<file path="src/rtl/sobel_out_streamer.sv">
// Read-out stage for the Sobel output memory: sequential reads after finish,
// re-emitted as a valid/ready pixel stream with end-of-line / end-of-frame tags.
module sobel_out_streamer #(
  parameter int DATA_WIDTH = 8,
  parameter int ADDR_WIDTH = 12,
  parameter int IMG_W      = 64,
  parameter int IMG_H      = 64
) (
  input  logic                  clk_i,
  input  logic                  rst_ni,
  input  logic                  finish_i,
  output logic                  rd_en_omem_o,
  output logic [ADDR_WIDTH-1:0] addr_omem_o,
  input  logic [DATA_WIDTH-1:0] data_omem_i,
  output logic                  m_valid_o,
  input  logic                  m_ready_i,
  output logic [DATA_WIDTH-1:0] m_data_o,
  output logic                  m_eol_o,
  output logic                  m_last_o,
  output logic                  busy_o,
  output logic                  done_o
);

  localparam int N     = IMG_W * IMG_H;
  localparam int COL_W = (IMG_W > 1) ? $clog2(IMG_W) : 1;
  localparam logic [ADDR_WIDTH-1:0] LAST_ADDR = ADDR_WIDTH'(N - 1);
  localparam logic [COL_W-1:0]      LAST_COL  = COL_W'(IMG_W - 1);

  typedef enum logic [1:0] {
    IDLE   = 2'd0,
    STREAM = 2'd1,
    DRAIN  = 2'd2
  } state_e;

  typedef struct packed {
    logic [DATA_WIDTH-1:0] data;
    logic                  eol;
    logic                  last;
  } beat_t;

  state_e                state_q, state_d;
  logic                  finish_q;
  logic                  start;
  logic                  rd_en_q;
  logic                  done_q;

  logic [ADDR_WIDTH-1:0] rd_addr_q, rd_addr_d;
  logic [ADDR_WIDTH-1:0] addr_q, addr_d;
  logic [COL_W-1:0]      col_q, col_d;
  logic                  inflight_q;
  logic                  infl_eol_q, infl_eol_d;
  logic                  infl_last_q, infl_last_d;

  beat_t                 fifo_q [2];
  logic                  wr_ptr_q, rd_ptr_q;
  logic [1:0]            occ_q, occ_d;
  beat_t                 head;
  beat_t                 push_beat;

  logic                  issue;
  logic                  push;
  logic                  pop;
  logic                  last_hs;
  logic [2:0]            credit;

  assign start = finish_i & ~finish_q;

  // ---------------------------------------------------------------------------
  // FSM: state register
  // ---------------------------------------------------------------------------
  // NOTE: every clocked process uses non-blocking (<=) assignments so all
  // registers update together from values sampled before the edge.
  always_ff @(posedge clk_i or negedge rst_ni) begin
    if (!rst_ni) begin
      state_q  <= IDLE;
      finish_q <= 1'b0;
      rd_en_q  <= 1'b0;
      done_q   <= 1'b0;
    end else begin
      state_q  <= state_d;
      finish_q <= finish_i;
      rd_en_q  <= (state_d != IDLE);
      done_q   <= (state_q == DRAIN) && last_hs;
    end
  end

  // ---------------------------------------------------------------------------
  // FSM: next-state logic
  // ---------------------------------------------------------------------------
  // NOTE: each combinational block assigns a default to every output first,
  // so no path leaves a signal unassigned and no latch is inferred.
  always_comb begin
    state_d = state_q;
    unique case (state_q)
      IDLE:    if (start) state_d = STREAM;
      STREAM:  if (issue && (rd_addr_q == LAST_ADDR)) state_d = DRAIN;
      DRAIN:   if (last_hs) state_d = IDLE;
      default: state_d = IDLE;
    endcase
  end

  // ---------------------------------------------------------------------------
  // FSM: outputs and read-issue control
  // ---------------------------------------------------------------------------
  always_comb begin
    pop     = (occ_q != 2'd0) & m_ready_i;
    // Entries held or owed to the FIFO after this cycle's pop; keeps it <= 2.
    credit  = 3'(occ_q) + 3'(inflight_q) - 3'(pop);
    issue   = (state_q == STREAM) && (credit < 3'd2);
    last_hs = pop & head.last;

    addr_omem_o  = issue ? rd_addr_q : addr_q;
    rd_en_omem_o = rd_en_q;
    busy_o       = (state_q != IDLE);
    done_o       = done_q;
  end

  // ---------------------------------------------------------------------------
  // Address / column counters and in-flight tags
  // ---------------------------------------------------------------------------
  always_comb begin
    rd_addr_d   = rd_addr_q;
    col_d       = col_q;
    addr_d      = addr_q;
    infl_eol_d  = infl_eol_q;
    infl_last_d = infl_last_q;

    if ((state_q == IDLE) && start) begin
      rd_addr_d = '0;
      col_d     = '0;
    end

    if (issue) begin
      addr_d      = rd_addr_q;
      rd_addr_d   = rd_addr_q + ADDR_WIDTH'(1);
      col_d       = (col_q == LAST_COL) ? '0 : col_q + COL_W'(1);
      infl_eol_d  = (col_q == LAST_COL);
      infl_last_d = (rd_addr_q == LAST_ADDR);
    end
  end

  always_ff @(posedge clk_i or negedge rst_ni) begin
    if (!rst_ni) begin
      rd_addr_q   <= '0;
      col_q       <= '0;
      addr_q      <= '0;
      inflight_q  <= 1'b0;
      infl_eol_q  <= 1'b0;
      infl_last_q <= 1'b0;
    end else begin
      rd_addr_q   <= rd_addr_d;
      col_q       <= col_d;
      addr_q      <= addr_d;
      inflight_q  <= issue;
      infl_eol_q  <= infl_eol_d;
      infl_last_q <= infl_last_d;
    end
  end

  // ---------------------------------------------------------------------------
  // 2-entry output FIFO
  // ---------------------------------------------------------------------------
  assign push           = inflight_q;
  assign push_beat.data = data_omem_i;
  assign push_beat.eol  = infl_eol_q;
  assign push_beat.last = infl_last_q;

  always_comb begin
    occ_d = occ_q + 2'(push) - 2'(pop);
  end

  // NOTE: the two storage entries are reset because they drive the stream
  // outputs directly, which must read zero out of reset.
  always_ff @(posedge clk_i or negedge rst_ni) begin
    if (!rst_ni) begin
      fifo_q[0] <= '0;
      fifo_q[1] <= '0;
      wr_ptr_q  <= 1'b0;
      rd_ptr_q  <= 1'b0;
      occ_q     <= 2'd0;
    end else if ((state_q == IDLE) && start) begin
      wr_ptr_q  <= 1'b0;
      rd_ptr_q  <= 1'b0;
      occ_q     <= 2'd0;
    end else begin
      if (push) begin
        fifo_q[wr_ptr_q] <= push_beat;
        wr_ptr_q         <= ~wr_ptr_q;
      end
      if (pop) begin
        rd_ptr_q <= ~rd_ptr_q;
      end
      occ_q <= occ_d;
    end
  end

  assign head      = fifo_q[rd_ptr_q];
  assign m_valid_o = (occ_q != 2'd0);
  assign m_data_o  = head.data;
  assign m_eol_o   = head.eol;
  assign m_last_o  = head.last;

endmodule
</file>
<file path="config.mk">
export PLATFORM = ihp-sg13g2
export DESIGN_NAME = sobel_out_streamer
export DESIGN_NICKNAME = d
export VERILOG_FILES = /design/src/rtl/sobel_out_streamer.sv
export SDC_FILE = /design/constraint.sdc
export NUM_CORES = 1
export LEC_CHECK = 0
export BUFFER_PORTS_ARGS = -buffer_cell sg13g2_buf_4
export CORE_AREA = 18 18 147 150
export CTS_BUF_LIST = sg13g2_buf_8
export DETAILED_ROUTE_END_ITERATION = 10
export DIE_AREA = 0 0 165 168
export HOLD_SLACK_MARGIN = 0.02
export SETUP_SLACK_MARGIN = 0.5
export SLEW_MARGIN = 0
export SYNTH_ARGS = -nofsm -noshare
export SYNTH_HDL_FRONTEND = slang
export SYNTH_SLANG_ARGS = --single-unit
export TNS_END_PERCENT = 50
</file>
<file path="constraint.sdc">
create_clock -name clk_i -period 1.1 [get_ports clk_i]
set_input_delay 0.165 -clock clk_i [delete_from_list [all_inputs] [get_ports clk_i]]
set_output_delay 0.165 -clock clk_i [all_outputs]
set_load 0.02 [all_outputs]
</file>
<file path="ihp-sg13g2_excerpts/config.mk">
# Some lines of ihp-sg13g2/config.mk
# A value set with ?= is a default, which the design's own settings replace.
export DONT_USE_CELLS += \
sg13g2_lgcp_1 \
sg13g2_sighold \
sg13g2_slgcp_1 \
sg13g2_dfrbp_2
export IO_PLACER_V ?= Metal2
export IO_PLACER_H ?= Metal3
export CORE_MARGIN ?= 17.5
export PLACE_DENSITY ?= 0.65
export MIN_ROUTING_LAYER    ?= Metal2
export MAX_ROUTING_LAYER    ?= Metal5
</file>
<file path="ihp-sg13g2_excerpts/tech.lef">
# Some lines of ihp-sg13g2/lef/sg13g2_tech.lef
LAYER Metal2
  TYPE ROUTING ;
  DIRECTION VERTICAL ;
  PITCH 0.48 ;
  WIDTH 0.20 ;
END Metal2
LAYER Metal3
  TYPE ROUTING ;
  DIRECTION HORIZONTAL ;
  PITCH 0.42 ;
  WIDTH 0.20 ;
END Metal3
LAYER Metal4
  TYPE ROUTING ;
  DIRECTION VERTICAL ;
  PITCH 0.48 ;
  WIDTH 0.20 ;
END Metal4
LAYER Metal5
  TYPE ROUTING ;
  DIRECTION HORIZONTAL ;
  PITCH 0.42 ;
  WIDTH 0.20 ;
END Metal5
# Some lines of ihp-sg13g2/lef/sg13g2_stdcell.lef
SITE CoreSite
  CLASS CORE ;
  SIZE 0.48 BY 3.78 ;
END CoreSite
</file>
<file path="ihp-sg13g2_excerpts/setRC.tcl">
# Some lines of ihp-sg13g2/setRC.tcl
# kohm/um and pF/um, for estimates until the routed wires are extracted.
set_layer_rc -layer Metal2 -resistance 2.53519E-03 -capacitance 1.69121E-04
set_layer_rc -layer Metal3 -resistance 1.54329E-03 -capacitance 1.82832E-04
set_layer_rc -layer Metal4 -resistance 6.31424E-04 -capacitance 1.66454E-04
set_layer_rc -layer Metal5 -resistance 6.84051E-04 -capacitance 8.57431E-05
set_wire_rc -signal -resistance 2.07259E-03 -capacitance 1.73072E-04
set_wire_rc -clock -resistance 2.48603E-03 -capacitance 1.44812E-04
</file>
<file path="ihp-sg13g2_excerpts/cells.lib">
/* Excerpt of the cell library that the flow read, with its values unchanged. Cells: for some kinds
   of gate, the type with the most total area after synthesis (run 1). Some cells of the worst setup
   path after layout (run 1) are included. Some of that path's arcs have their delay table, with
   only the index points near the path's slews and loads. Of an arc's conditions, only those that
   set its delay on the path are kept. The other tables are samples, cut to their first index
   points. Other cells, attributes and tables are omitted. */
/* ihp-sg13g2/lib/sg13g2_stdcell_typ_1p20V_25C.lib */
library (sg13g2_stdcell_typ_1p20V_25C) {
  delay_model : table_lookup;
  capacitive_load_unit (1,pf);
  leakage_power_unit : "1pW";
  time_unit : "1ns";
  voltage_unit : "1V";
  input_threshold_pct_fall : 50;
  input_threshold_pct_rise : 50;
  nom_temperature : 25;
  nom_voltage : 1.2;
  output_threshold_pct_fall : 50;
  output_threshold_pct_rise : 50;
  slew_lower_threshold_pct_fall : 20;
  slew_lower_threshold_pct_rise : 20;
  slew_upper_threshold_pct_fall : 80;
  slew_upper_threshold_pct_rise : 80;
  operating_conditions (sg13g2_stdcell_typ_1p20V_25C) {
    process : 1;
    temperature : 25;
    voltage : 1.2;
  }
  power_lut_template (POWER_7x7ds1) {
    variable_1 : input_transition_time;
    variable_2 : total_output_net_capacitance;
  }
  lu_table_template (TIMING_DELAY_7x7ds1) {
    variable_1 : input_net_transition;
    variable_2 : total_output_net_capacitance;
  }
  power_lut_template (passive_POWER_7x1ds1) {
    variable_1 : input_transition_time;
  }
  cell (sg13g2_a21o_1) {
    area : 12.7008;
    cell_leakage_power : 158.296;
    pin (X) {
      direction : "output";
      function : "((A1*A2)+B1)";
      timing () {
        related_pin : "A1";
        timing_sense : positive_unate;
        timing_type : combinational;
        when : "!B1";
        cell_rise (TIMING_DELAY_7x7ds1) {
          index_1 ("0.0186, 0.0966, 0.174, 0.3294");
          index_2 ("0.001, 0.0234");
          values ( \
            "0.0807687, 0.15146", \
            "0.116643, 0.187459", \
            "0.142067, 0.214006", \
            "0.179515, 0.252822" \
          );
        }
      }
    }
    pin (A1) {
      direction : "input";
      capacitance : 0.00271758;
    }
    pin (A2) {
      direction : "input";
      capacitance : 0.00280734;
    }
    pin (B1) {
      direction : "input";
      capacitance : 0.00263163;
    }
  }
  cell (sg13g2_buf_16) {
    area : 45.36;
    pin (X) {
      direction : "output";
      function : "A";
      timing () {
        related_pin : "A";
        timing_sense : positive_unate;
        timing_type : combinational;
        cell_rise (TIMING_DELAY_7x7ds1) {
          index_1 ("0.0186, 0.0966");
          index_2 ("0.001, 0.3744");
          values ( \
            "0.0559696, 0.129942", \
            "0.09361, 0.168776" \
          );
        }
      }
    }
    pin (A) {
      direction : "input";
      capacitance : 0.0170499;
    }
  }
  cell (sg13g2_dfrbpq_1) {
    area : 48.9888;
    cell_leakage_power : 510.516;
    pin (Q) {
      direction : "output";
      function : "IQ";
    }
    pin (CLK) {
      direction : "input";
      capacitance : 0.00276968;
      internal_power () {
        rise_power (passive_POWER_7x1ds1) {
          index_1 ("0.0186, 0.0966, 0.174");
          values ( \
            "0.0110468, 0.0106605, 0.0106869" \
          );
        }
      }
    }
    pin (D) {
      direction : "input";
      capacitance : 0.00141962;
    }
    pin (RESET_B) {
      direction : "input";
      capacitance : 0.00508666;
    }
    ff (IQ,IQN) {
      clear : "RESET_B'";
      clocked_on : "CLK";
      next_state : "D";
    }
  }
  cell (sg13g2_dfrbpq_2) {
    area : 50.8032;
    pin (Q) {
      direction : "output";
      function : "IQ";
      timing () {
        related_pin : "CLK";
        timing_sense : non_unate;
        timing_type : rising_edge;
        cell_fall (TIMING_DELAY_7x7ds1) {
          index_1 ("0.0186, 0.0966");
          index_2 ("0.001, 0.0468");
          values ( \
            "0.166796, 0.229169", \
            "0.204373, 0.266674" \
          );
        }
      }
    }
    pin (CLK) {
      direction : "input";
      capacitance : 0.00277906;
    }
    pin (D) {
      direction : "input";
      capacitance : 0.00142328;
    }
    pin (RESET_B) {
      direction : "input";
      capacitance : 0.00513072;
    }
    ff (IQ,IQN) {
      clear : "RESET_B'";
      clocked_on : "CLK";
      next_state : "D";
    }
  }
  cell (sg13g2_inv_4) {
    area : 10.8864;
    pin (Y) {
      direction : "output";
      function : "!(A)";
      timing () {
        related_pin : "A";
        timing_sense : negative_unate;
        timing_type : combinational;
        cell_rise (TIMING_DELAY_7x7ds1) {
          index_1 ("0.0186, 0.0966, 0.174");
          index_2 ("0.001, 0.0936");
          values ( \
            "0.01671, 0.0844096", \
            "0.031066, 0.126824", \
            "0.0379709, 0.16034" \
          );
        }
      }
    }
    pin (A) {
      direction : "input";
      capacitance : 0.0112211;
    }
  }
  cell (sg13g2_mux2_1) {
    area : 18.144;
    cell_leakage_power : 246.339;
    pin (X) {
      direction : "output";
      function : "(!S*A0)+(S*A1)";
      internal_power () {
        related_pin : "S";
        rise_power (POWER_7x7ds1) {
          index_1 ("0.0186, 0.0966, 0.174");
          index_2 ("0.001, 0.0234, 0.039");
          values ( \
            "0.00907677, 0.00945737, 0.00948487", \
            "0.00898543, 0.00934673, 0.00940513", \
            "0.00895423, 0.00924473, 0.00930633" \
          );
        }
      }
    }
    pin (A0) {
      direction : "input";
      capacitance : 0.00278055;
    }
    pin (A1) {
      direction : "input";
      capacitance : 0.00288461;
    }
    pin (S) {
      direction : "input";
      capacitance : 0.00505031;
    }
  }
  cell (sg13g2_mux2_2) {
    area : 19.9584;
    pin (X) {
      direction : "output";
      function : "(!S*A0)+(S*A1)";
      timing () {
        related_pin : "S";
        timing_sense : negative_unate;
        timing_type : combinational;
        when : "(A0 * !A1)";
        cell_fall (TIMING_DELAY_7x7ds1) {
          index_1 ("0.0186, 0.0966");
          index_2 ("0.001, 0.0468");
          values ( \
            "0.15996, 0.238554", \
            "0.193317, 0.272163" \
          );
        }
      }
    }
    pin (A0) {
      direction : "input";
      capacitance : 0.00277208;
    }
    pin (A1) {
      direction : "input";
      capacitance : 0.00287527;
    }
    pin (S) {
      direction : "input";
      capacitance : 0.00504218;
    }
  }
  cell (sg13g2_nand2_2) {
    area : 10.8864;
    pin (Y) {
      direction : "output";
      function : "!(A*B)";
      timing () {
        related_pin : "A";
        timing_sense : negative_unate;
        timing_type : combinational;
        cell_fall (TIMING_DELAY_7x7ds1) {
          index_1 ("0.0186, 0.0966");
          index_2 ("0.001, 0.0468");
          values ( \
            "0.027759, 0.128487", \
            "0.0486642, 0.169885" \
          );
        }
      }
    }
    pin (A) {
      direction : "input";
      capacitance : 0.00559162;
    }
    pin (B) {
      direction : "input";
      capacitance : 0.00571313;
    }
  }
  cell (sg13g2_nand3_1) {
    area : 9.072;
    cell_leakage_power : 87.1848;
    pin (Y) {
      direction : "output";
      function : "!(A*B*C)";
    }
    pin (A) {
      direction : "input";
      capacitance : 0.00287977;
    }
    pin (B) {
      direction : "input";
      capacitance : 0.00300949;
    }
    pin (C) {
      direction : "input";
      capacitance : 0.00297917;
    }
  }
  cell (sg13g2_o21ai_1) {
    area : 9.072;
    pin (Y) {
      direction : "output";
      function : "!((A1+A2)*B1)";
      timing () {
        related_pin : "A1";
        timing_sense : negative_unate;
        timing_type : combinational;
        cell_rise (TIMING_DELAY_7x7ds1) {
          index_1 ("0.0186, 0.0966");
          index_2 ("0.001, 0.0234, 0.039");
          values ( \
            "0.0668415, 0.223627, 0.330984", \
            "0.0953483, 0.256032, 0.363672" \
          );
        }
      }
    }
    pin (A1) {
      direction : "input";
      capacitance : 0.00337155;
    }
    pin (A2) {
      direction : "input";
      capacitance : 0.0033406;
    }
    pin (B1) {
      direction : "input";
      capacitance : 0.00320963;
    }
  }
}
</file>
* After elaboration in Yosys (flattened, before gate mapping)
Index checks and enable logic that the tools add are counted.
Operators by class: equality and inequality tests 4, divide/modulo/power cells 0, reductions and logical operators 13, $add $sub $neg 6, shift-type cells 0, bitwise operators 9, multiply operators 0, $lt $le $gt $ge 4, muxes and demuxes 21
Operators with widths (count):
- $mux 10 | 4
- $mux 12 | 3
- $bwmux 20 | 1
- $mux 6 | 3
- $add 12x1->12 const B | 1
- $eq 12x12->1 const B | 1
- $reduce_bool 2->1 | 6
- $demux 10 s1 | 1
- $mux 2 | 4
- $add 6x1->6 const B | 1
- $eq 6x6->1 const B | 1
- $pmux 2 s3 | 1
- $logic_and 1x1->1 | 5
- $ge 2x2->1 const B | 2
- $mux 1 | 4
- $not 1->1 | 4
- $not 1->2 | 2
- $add 2x1->3 | 1
- $and 1x1->1 | 3
- $lt 3x2->1 const B | 1
- $sub 3x1->3 | 1
- $add 2x1->2 | 1
- $eq 2x1->1 const B | 1
- $eq 2x2->1 const B | 1
- other kinds (4) | 4
Word-level totals: ROM bits 0, logic and storage cells 76, register bits after elaboration 62, input bits 12, RAM bits 0, bits in latches 0, memories 0, output and inout bits 26

* Depth between registers and ports, before layout
Gate-level depths: netlist (run 1).
depth in word-level cells 9, depth in mapped cells 7, gate-level depth less buffers 5

* Least setup slack after synthesis (run 1)
No wires, ideal clock.
kind register to output, start point reg inflight_q, end point out addr_omem_o[10], data required time 935 ps, arrival time 1041 ps, path buffers 2, stages on the path, launching flop included 8, path slack -106 ps, path through dfrbpq_1 o21ai_1 a21o_1 buf_8 nand2_2 inv_4 buf_16 mux2_1
On the way: longest elaborated chain between the ends 5
Ends and longest elaborated chain:
- from (decl) | line 50 | logic inflight_q;
- from (signal assigned) | line 154 | inflight_q <= issue;
- $add 2x1->3 | line 108 | credit = 3'(occ_q) + 3'(inflight_q) - 3'(pop);
- $sub 3x1->3 | line 108
- $lt 3x2->1 | line 109 | issue = (state_q == STREAM) && (credit < 3'd2);
- $logic_and 1x1->1 | line 109
- via issue | line 60 | logic issue;
- $mux 12 | line 112 | addr_omem_o = issue ? rd_addr_q : addr_q;
- to (decl) | line 13 | output logic [ADDR_WIDTH-1:0] addr_omem_o,
The timed path passes the listed nets, and every way through them passes these cells.

* Worst setup path in the final report (run 1)
start point reg inflight_q, end point out addr_omem_o[10]
On the way: longest elaborated chain between the ends 5
Ends and longest elaborated chain (line):
- $add 2x1->3 | 108
- $sub 3x1->3 | 108
- $lt 3x2->1 | 109
- $logic_and 1x1->1 | 109
- $mux 12 | 112
No other way between the ends.

* The excerpt's cells in the synthesized netlist (run 1)
Instances and area:
- dfrbpq_1 | count 62, total area 3037.3 um^2
- mux2_1 | count 41, total area 743.9 um^2
- a21o_1 | count 13, total area 165.1 um^2
- nand3_1 | count 18, total area 163.3 um^2
- o21ai_1 | count 13, total area 117.9 um^2
- mux2_2 | count 4, total area 79.8 um^2
- buf_16 | count 1, total area 45.4 um^2
- inv_4 | count 1, total area 10.9 um^2
- nand2_2 | count 1, total area 10.9 um^2
- types not in the excerpt (22) | count 99, total area 997.5 um^2
- all cells | count 253, total area 5372.0 um^2

* Slew, load and delay along the final worst setup path (run 1)
Extracted parasitics: loads include the wires, and delays are computed at the effective capacitance, not at the whole load.
Launch: kind register to output, launch clock arrival 0.2210 ns
Arcs:
- dfrbpq_2 | pins CLK to Q, edges rise to fall, wire delay to the input 0.0000 ns, input transition 0.0267 ns, fanout 3, output load 0.0126 pF, cell delay 0.1864 ns
- o21ai_1 | pins A1 to Y, edges fall to rise, wire delay to the input 0.0001 ns, input transition 0.0326 ns, fanout 2, output load 0.0090 pF, cell delay 0.1281 ns
- a21o_1 | pins A1 to X, edges rise to rise, wire delay to the input 0.0001 ns, input transition 0.1204 ns, fanout 2, output load 0.0090 pF, cell delay 0.1500 ns
- nand2_2 | pins A to Y, edges rise to fall, wire delay to the input 0.0001 ns, input transition 0.0515 ns, fanout 3, output load 0.0180 pF, cell delay 0.0771 ns
- inv_4 | pins A to Y, edges fall to rise, wire delay to the input 0.0002 ns, input transition 0.0678 ns, fanout 2, output load 0.0296 pF, cell delay 0.0520 ns
- buf_16 | pins A to X, edges rise to rise, wire delay to the input 0.0002 ns, input transition 0.0442 ns, fanout 8, output load 0.0482 pF, cell delay 0.0774 ns
- mux2_2 | pins S to X, edges rise to fall, wire delay to the input 0.0009 ns, input transition 0.0264 ns, fanout 2, output load 0.0130 pF, cell delay 0.1839 ns
- buf_8 | pins A to X, edges fall to fall, wire delay to the input 0.0002 ns, input transition 0.0508 ns, fanout 1, output load 0.0229 pF, cell delay 0.0860 ns
End of the path: arrival time 1.1642 ns, data required time 0.9350 ns, path slack -0.2292 ns

==> results of run 1 <==
==> flip-flops by register name, indices dropped and copies added (netlist names) <==
name / count
done_o: 1
rd_addr_q: 12
occ_q: 2
col_q: 6
addr_q: 12
rd_en_omem_o: 1
finish_q: 1
wr_ptr_q: 1
fifo_q: 20
rd_ptr_q: 1
infl_last_q: 1
inflight_q: 1
state_q: 2
infl_eol_q: 1
==> cell families after synthesis <==
logic type	count (synthesis)	synth area share
AND/OR/NAND/NOR	79	0.143
multiplexers	45	0.153
XOR/XNOR	5	0.0135
AO/OA/AOI/OAI	41	0.0827
flip-flops	62	0.565
buffers and inverters	21	0.0422
==> how the worst max path moves through the flow <==
| stage | startpoint | to | slack, ps | depth (start not counted) |
|---|---|---|---|---|
| floorplan | occ_q[0] | addr_omem_o[10] | -70 | 7 |
| global placement | occ_q[0] | addr_omem_o[4] | 30 | 7 |
| detailed placement | occ_q[0] | addr_omem_o[6] | -20 | 7 |
| CTS | inflight_q | addr_omem_o[6] | -240 | 7 |
| global route | inflight_q | addr_omem_o[4] | -290 | 7 |
| finish | inflight_q | addr_omem_o[10] | -230 | 7 |
==> final cells by class <==
cell class,count,area (µm²)
inverter,7,43.5
clock inverter,12,65.3
fill,993,9430
sequential,62,3050
multi-input combinational,170,2170
timing repair buffer,102,1380
clock buffer,17,401
==> cell usage in the layout (no fill, tap or decap), types with 2 or more instances in the layout <==
cell	instances
nand2_1	11
dfrbpq_1	57
buf_4	25
nand4_1	13
nor4_1	3
nand3b_1	3
mux2_1	31
dfrbpq_2	5
nand3_1	18
inv_1	18
nor3_1	2
buf_1	40
nor3_2	2
a21oi_1	2
or2_1	3
o21ai_1	13
nor2_1	2
nor2b_2	2
or3_1	3
a22oi_1	11
xnor2_1	2
nand2_2	2
mux2_2	14
and4_1	3
a21o_1	13
buf_2	11
a21oi_2	2
buf_8	41
xor2_1	3
nand2b_1	8
==> power breakdown <==
group,internal (mW),switching (mW)
clock,1.15,0.671
sequential,4.11,0.300
combinational,2.31,1.54
==> through the flow <==
stage | worst slack [ps] | setup TNS [ps]
final | -229 | -2600
after CTS | -242 | -2720
after detailed placement | -16.9 | -109
after global placement | 27.1 | 0
after floorplan | -69.3 | -751
after global routing | -288 | -3880
==> metal layers <==
metal   wire length [µm]  GRT usage  vias to the layer above
Metal5                 0          0                        -
Metal4               115          0                        0
Metal3              4170     0.0754                       35
Metal2              5440      0.127                     1059
Metal1                 -          -                     1206
==> timing repair <==
| item | CTS | global route |
|---|---|---|
| setup endpoints to repair | 87 | 87 |
| setup buffers | 11 | 2 |
| gates cloned | 0 | 0 |
| hold buffers | 0 | 1 |
| hold endpoints to repair | 0 | 1 |
| resized for setup | 29 | 13 |
| pin swaps | 10 | 11 |
==> results_dict.tcl, run 1 <==
set metrics [dict create \
    initial_utilization 0.325 \
    grt_overflow 0 \
    die_area_um2 27700 \
    fmax_mhz 752 \
    insertion_delay_ps 230 \
    die_w_um 165 \
    cp_slowest_cell "dfrbpq_2" \
    worst_hold_slack_ps 136 \
    clk_pin_slew_ps 30 \
    max-slew-margin-rel 0.915 \
    die_y_um 168 \
    syn_area_um2 5370 \
    utilization 0.430 \
    required_ps 940 \
    outcome "complete, but fails checks" \
    hold_class "input port to flip-flop" \
    crit_path_cell_trace "o21ai_1 > a21o_1 > nand2_2 > inv_4 > buf_16 > mux2_2 > buf_8" \
    hold_viol_final 0 \
    path_max_fanout 8 \
    ios 38 \
    report.final.slew_viol_count 0 \
    drt-pass1-iter-count 5 \
    finClkSkew_ps 5.80 \
    worstReg2RegStart "state_q[0]" \
    avgSynthCellArea_um2 21.2 \
    fin_crit_ps 1330 \
    worstSetupEndpointType "output port" \
    io_buffers 37 \
    avgViaCountPerCell 6.22 \
    rsz0062_at_grt "yes" \
    synth_cell_type_count 31 \
    dp_cells 327 \
    ys_seq_area_frac 0.565 \
    start_kind "flip-flop" \
    crit_type "flip-flop to output port" \
    stdcell_count 370 \
    tap_cells 0 \
    layout-area-overhead-vs-synth_pct 32.3 \
    synthTopCellsByArea "dfrbpq_1 (57%), mux2_1 (14%), a21o_1 (3.1%)" \
    total_power_mw 10.1 \
    layout_worst_path_cycle_share 1.21 \
    cts.sinks 62 \
    crit_family "compound AO/OA/AOI/OAI gates" \
    cap_violations 0 \
    worstReg2RegEnd "rd_addr_q[1]" \
    min_from "data_omem_i[2]" \
    drv_fanout 1 \
    synth.net_count 265 \
    min_to "fifo_q[14]" \
    violations "max-fanout violations, negative setup slack" \
    p_per_area_nw_per_um2 1420 \
    grt_pass1_vias 2350 \
    synth_top_area_frac 0.565 \
    fin_area_um2 7110 \
    p_leak_nw 645 \
    slowest_delay_ps 190 \
    tritoncts.num_buffers 17 \
    layout.nets 372 \
    synth_flop_cell "dfrbpq_1" \
    drtIter0Drc 113 \
    setup_viol 12 \
    hold_path_depth 2 \
    antenna_cells 0 \
    ant_nets 0 \
    grt_pass1_wl_um 15300 \
    placed_cell_area_um2 6230 \
    ir_drop_mv 13.1 \
    rr_worst_depth 6 \
    grt_max_degree 17 \
    antenna_found_initial 0 \
    crit_buf_inv 3 \
    dp_hpwl_um 7140 \
    vias 2300 \
    core_area_um2 16500 \
    drcViolationCount 0 \
    syn_inst 253 \
    worstPathArrival_ps 1160 \
    synth_most_common_cell "dfrbpq_1" \
    gp_congestion 0.461 \
    fin_ws_ps -229 \
    wl_um 9720 \
    cts_tree "built" \
    synth_seq_cells 62 \
    root_buffer "buf_8" \
    synth_largest_area_cell "dfrbpq_1" \
    cts_buffer_depth 2 \
    drive_gt1_frac 0.297 \
    rows 34 \
    post_drt_wl_per_cell_um 26.3 \
    yosys_warnings 1 \
    htree_levels 4 \
    track_usage 0.0493 \
    synth.cells.most_frequent "dfrbpq_1 (62), mux2_1 (41), nand3_1 (18)" \
    tightest_slew_ps 212 \
    r2r_slack_ps 10 \
]
Note: power is estimated with default switching activity, not from simulation.
==> run 2: changes to the inputs <==
--- a/config.mk
+++ b/config.mk
@@ -11,6 +11,7 @@
 export DETAILED_ROUTE_END_ITERATION = 10
 export DIE_AREA = 0 0 165 168
 export HOLD_SLACK_MARGIN = 0.02
+export RECOVER_POWER = 25
 export SETUP_SLACK_MARGIN = 0.5
 export SLEW_MARGIN = 0
 export SYNTH_ARGS = -nofsm -noshare
==> run 2 against run 1 <==
Compared with the run above:
- the run still ends with max-fanout violations, negative setup slack unresolved
- maximum frequency about the same
- clock-buffer cell count stayed put
- cell count did not move
- combinational power about the same
- setup slack about the same
- critical endpoint unchanged
==> results_dict.tcl, run 2 (synthesized netlist as in run 1, its figures left out) <==
set metrics [dict create \
    top_regs "fifo_q: 20 flops, addr_q: 12 flops, rd_addr_q: 12 flops" \
    drt-pass1-iter-count 5 \
    cts_buffer_depth 2 \
    fin_area_um2 7090 \
    die_y_um 168 \
    die_w_um 165 \
    vias 2294 \
    finClkSkew_ps 5.78 \
    drtIter0Drc 121 \
    cts_tree "built" \
    grt_overflow 0 \
    grt_max_degree 17 \
    dp_hpwl_um 7140 \
    io_buffers 37 \
    total_power_mw 10.1 \
    crit_type "flip-flop to output port" \
    cts.sinks 62 \
    layout_worst_path_cycle_share 1.21 \
    antenna_found_initial 0 \
    final_common_cell "dfrbpq_1" \
    wl_um 9740 \
    ios 38 \
    die_area_um2 27700 \
    drcViolationCount 0 \
    initial_utilization 0.325 \
    registers.top_by_ff_count "fifo_q" \
    layout.nets 372 \
    tap_cells 0 \
    hold_viol_final 0 \
    report.final.slew_viol_count 0 \
    fin_ws_ps -229 \
    track_usage 0.0493 \
    ant_nets 0 \
    fmax_mhz 752 \
    post_drt_wl_per_cell_um 26.3 \
    htree_levels 4 \
    utilization 0.429 \
    grt_pass1_vias 2350 \
    p_per_area_nw_per_um2 1420 \
    drive_gt1_frac 0.289 \
    drv_fanout 1 \
    tritoncts.num_buffers 17 \
    worstPathArrival_ps 1160 \
    outcome "complete, but fails checks" \
    insertion_delay_ps 230 \
    avgViaCountPerCell 6.20 \
    cap_violations 0 \
    path_max_fanout 8 \
    tns_ps -2600 \
    setup_viol 12 \
    max-slew-margin-rel 0.915 \
    layout-area-overhead-vs-synth_pct 32.0 \
    root_buffer "buf_8" \
    antenna_cells 0 \
    ir_drop_mv 13.1 \
    placed_cell_area_um2 6230 \
    grt_pass1_wl_um 15300 \
    violations "max-fanout violations, negative setup slack" \
    worstSetupEndpointType "output port" \
    start_kind "flip-flop" \
    p_leak_nw 645 \
    rsz0062_at_grt "yes" \
    fin_crit_ps 1330 \
    tightest_slew_ps 213 \
    required_ps 940 \
    clk_pin_slew_ps 30 \
    hold_class "input port to flip-flop" \
    final_cell_mix "dfrbpq_1 (57), buf_1 (43), buf_8 (41)" \
    gp_congestion 0.461 \
    core_area_um2 16500 \
    rows 34 \
    largest_reg_flops 20 \
]
## run 2: cell types whose count changed in the layout (fill, tap and decap cells not counted)
| cell | change |
|---|---|
| buf_4 | -1 |
| buf_1 | +3 |
| buf_2 | -2 |
## run 2: timing repair
action / CTS / global route
pin swaps: 10 / 11
resized for setup: 29 / 13
hold buffers: 0 / 1
endpoints found under the setup margin: 87 / 87
setup buffers: 11 / 2
endpoints found under the hold margin: 0 / 1
## run 2: final cells by class
class	count	area [µm²]
multi-input cells	170	2170
fillers	995	9440
inverters	7	43.5
repair buffers	102	1370
clock inverters	12	65.3
clock buffers	17	401
flip-flops and latches	62	3050
## run 2: path summary, 6_finish.rpt
kind                                      from              end  slack (ps)  depth (start not counted)
max in group asynchronous               rst_ni       fifo_q[18]         360                          3
min in group asynchronous               rst_ni     rd_addr_q[0]         260                          1
worst min-delay path            data_omem_i[2]       fifo_q[14]         140                          2
worst max register to register      state_q[0]     rd_addr_q[1]          10                          6
worst min register to register      state_q[0]           done_o         290                          1
worst max-delay path                inflight_q  addr_omem_o[10]        -230                          7
## run 2: metal layers
metal   part of all wire  global-route usage  up-vias  routed length, µm
Metal1                 -                   -     1207                  -
Metal3              0.43              0.0754       39               4170
Metal5                 0                   0        -                  0
Metal2              0.56               0.127     1048               5450
Metal4             0.012                   0        0                119
## run 2: where the power goes
part / total, mW / switching [mW] / internal, mW
Combinational: 3.85 / 1.54 / 2.31
Clock: 1.82 / 0.670 / 1.15
Sequential: 4.40 / 0.299 / 4.11
## run 2: per-stage QoR
stage	std cells	setup slack, ps	hold WS [ps]
2_1_floorplan	253	-69.3	197
3_3_place_gp	327	27.1	261
3_5_place_dp	327	-16.9	262
4_1_cts	367	-242	21.3
5_1_grt	370	-288	112
6_report	370	-229	136
## run 2: worst max-delay path, cell delays in order (launching register included)
cell and delay (ps):
dfrbpq_2 190, o21ai_1 130, a21o_1 150, nand2_2 80, inv_4 50, buf_16 80, mux2_2 180, buf_8 90
==> run 3: changes to the inputs <==
--- a/config.mk
+++ b/config.mk
@@ -5,11 +5,11 @@
 export SDC_FILE = /design/constraint.sdc
 export NUM_CORES = 1
 export LEC_CHECK = 0
-export BUFFER_PORTS_ARGS = -buffer_cell sg13g2_buf_4
 export CORE_AREA = 18 18 147 150
 export CTS_BUF_LIST = sg13g2_buf_8
 export DETAILED_ROUTE_END_ITERATION = 10
 export DIE_AREA = 0 0 165 168
+export DONT_BUFFER_PORTS = 1
 export HOLD_SLACK_MARGIN = 0.02
 export RECOVER_POWER = 25
 export SETUP_SLACK_MARGIN = 0.5
==> run 3 against run 2 <==
Compared with the run above:
- the run still ends with max-fanout violations, negative setup slack unresolved
- global-route usage down 0.27 points
- critical path depth fell by 1
- via count decreased by 4.7%
- sequential cell count is the same
- first-iteration DRC count fell by 7.4%
- sequential share of layout area grew 3.9 points
- register-to-register slack worse by 50 ps
- utilization is 3.4 points lower
- setup slack improved by 61 ps
- largest power group unchanged
- highest routed layer unchanged
==> results_dict.tcl, run 3 (synthesized netlist as in run 1, its figures left out) <==
set metrics [dict create \
    stdcell_count 329 \
    pre_cts_ws_ps 19.1 \
    path_max_fanout 5 \
    hold_class "input port to async pin" \
    core_area_um2 16500 \
    gp_congestion 0.470 \
    die_y_um 168 \
    post_drt_wl_per_cell_um 28.3 \
    worstSetupEndpointType "output port" \
    drcViolationCount 0 \
    clk_pin_slew_ps 30 \
    vias 2186 \
    antenna_found_initial 0 \
    cts.sinks 62 \
    ant_nets 0 \
    final_cell_mix "dfrbpq_1 (53), buf_8 (30), buf_1 (30)" \
    crit_type "flip-flop to output port" \
    crit_path_cell_trace "o21ai_1 > a21o_1 > nand2_2 > inv_4 > buf_8 > mux2_2" \
    worstReg2RegEnd "rd_addr_q[4]" \
    utilization 0.395 \
    p_per_area_nw_per_um2 1440 \
    registers.top_by_ff_count "fifo_q" \
    layout_worst_path_cycle_share 1.15 \
    root_buffer "buf_8" \
    top_regs "fifo_q: 20 flops, addr_q: 12 flops, rd_addr_q: 12 flops" \
    rows 34 \
    die_w_um 165 \
    final_common_cell "dfrbpq_1" \
    fill_cells 994 \
    rsz0062_at_grt "yes" \
    cp_slowest_cell "mux2_2" \
    insertion_delay_ps 230 \
    fmax_mhz 789 \
    slowest_delay_ps 210 \
    drive_gt1_frac 0.280 \
    track_usage 0.0466 \
    rr_worst_depth 9 \
    hold_viol_final 0 \
    grt_pass1_wl_um 14200 \
    antenna_cells 0 \
    r2r_slack_ps -40 \
    grt_max_degree 63 \
    dp_cells 277 \
    required_ps 940 \
    initial_utilization 0.325 \
    setup_viol 24 \
    tap_cells 0 \
    die_area_um2 27700 \
    avgViaCountPerCell 6.64 \
    start_kind "flip-flop" \
    io_buffers 0 \
    tightest_slew_ps 215 \
    tritoncts.num_buffers 17 \
    ir_drop_mv 9.79 \
    grt_pass1_vias 2230 \
    cap_violations 0 \
    ios 38 \
    fin_crit_ps 1270 \
    cts_tree "built" \
    drv_fanout 1 \
    drtIter0Drc 112 \
    max-slew-margin-rel 0.914 \
    fin_ws_ps -168 \
    htree_levels 4 \
    layout.nets 328 \
    report.final.slew_viol_count 0 \
    worstReg2RegStart "inflight_q" \
    p_leak_nw 674 \
    dp_hpwl_um 6290 \
    finClkSkew_ps 7.56 \
    drt-pass1-iter-count 4 \
    largest_reg_flops 20 \
    grt_overflow 0 \
    violations "max-fanout violations, negative setup slack" \
    worstPathArrival_ps 1100 \
    layout-area-overhead-vs-synth_pct 21.4 \
    outcome "complete, but fails checks" \
    cts_buffer_depth 2 \
    wl_um 9300 \
]
==> run 3: worst max-delay path, delay by kind of cell, from the launching register on <==
kind	cells	cell delay, ps
AOI/OAI and AO/OA	2	270
DFF	1	190
buffers and inverters	2	130
and+or+nand+nor	1	80
muxes	1	210
==> run 3: power breakdown <==
| part | internal (mW) | total, mW | switching (mW) |
|---|---|---|---|
| clock network | 1.16 | 1.84 | 0.677 |
| registers | 4.11 | 4.42 | 0.305 |
| logic | 1.74 | 3.14 | 1.40 |
| total | 7.02 | 9.39 | 2.38 |
==> run 3: final cells by class <==
class                      instances  area (µm²)  area share
sequential                        62        3050       0.468
multi-input combinational        170        2200       0.337
timing repair buffer              58         746       0.114
clock buffer                      17         401      0.0615
clock inverter                    15        81.6      0.0125
inverter                           7        43.5     0.00667
==> run 3: worst max path at each step <==
stage | startpoint | endpoint | slack [ps] | depth (start not counted)
finish | inflight_q | addr_omem_o[7] | -170 | 6
floorplan | occ_q[0] | addr_omem_o[10] | -70 | 7
detailed placement | occ_q[0] | rd_addr_q[2] | 20 | 6
global route | occ_q[0] | addr_omem_o[7] | -240 | 6
global placement | state_q[1] | fifo_q[18] | 30 | 5
CTS | inflight_q | addr_omem_o[7] | -170 | 6
==> run 3: routing by layer <==
| layer | up-vias | wire length, µm | GRT usage |
|---|---|---|---|
| Metal5 | - | 0 | 0 |
| Metal4 | 0 | 244 | 0.00128 |
| Metal3 | 44 | 4310 | 0.0793 |
| Metal2 | 1023 | 4750 | 0.108 |
| Metal1 | 1119 | - | - |
==> run 3: repair_timing <==
action / 4_1_cts / 5_1_grt
endpoints found under the hold margin: 1 / 0
pin swaps: 26 / 10
setup buffers: 12 / 7
gates cloned: 0 / 0
endpoints found under the setup margin: 87 / 87
gates resized for setup: 47 / 7
hold buffers: 1 / 0
==> run 3: per-stage QoR <==
stage,area [µm²],TNS [ps],hold WS [ps],power (mW)
3_3_place_gp,5580,0,198,7.02
2_1_floorplan,5470,-751,197,6.53
6_report,6520,-2090,45.7,9.39
5_1_grt,6520,-4150,33.1,9.84
4_1_cts,6440,-1960,54.7,9.38
3_5_place_dp,5580,0,198,7.07
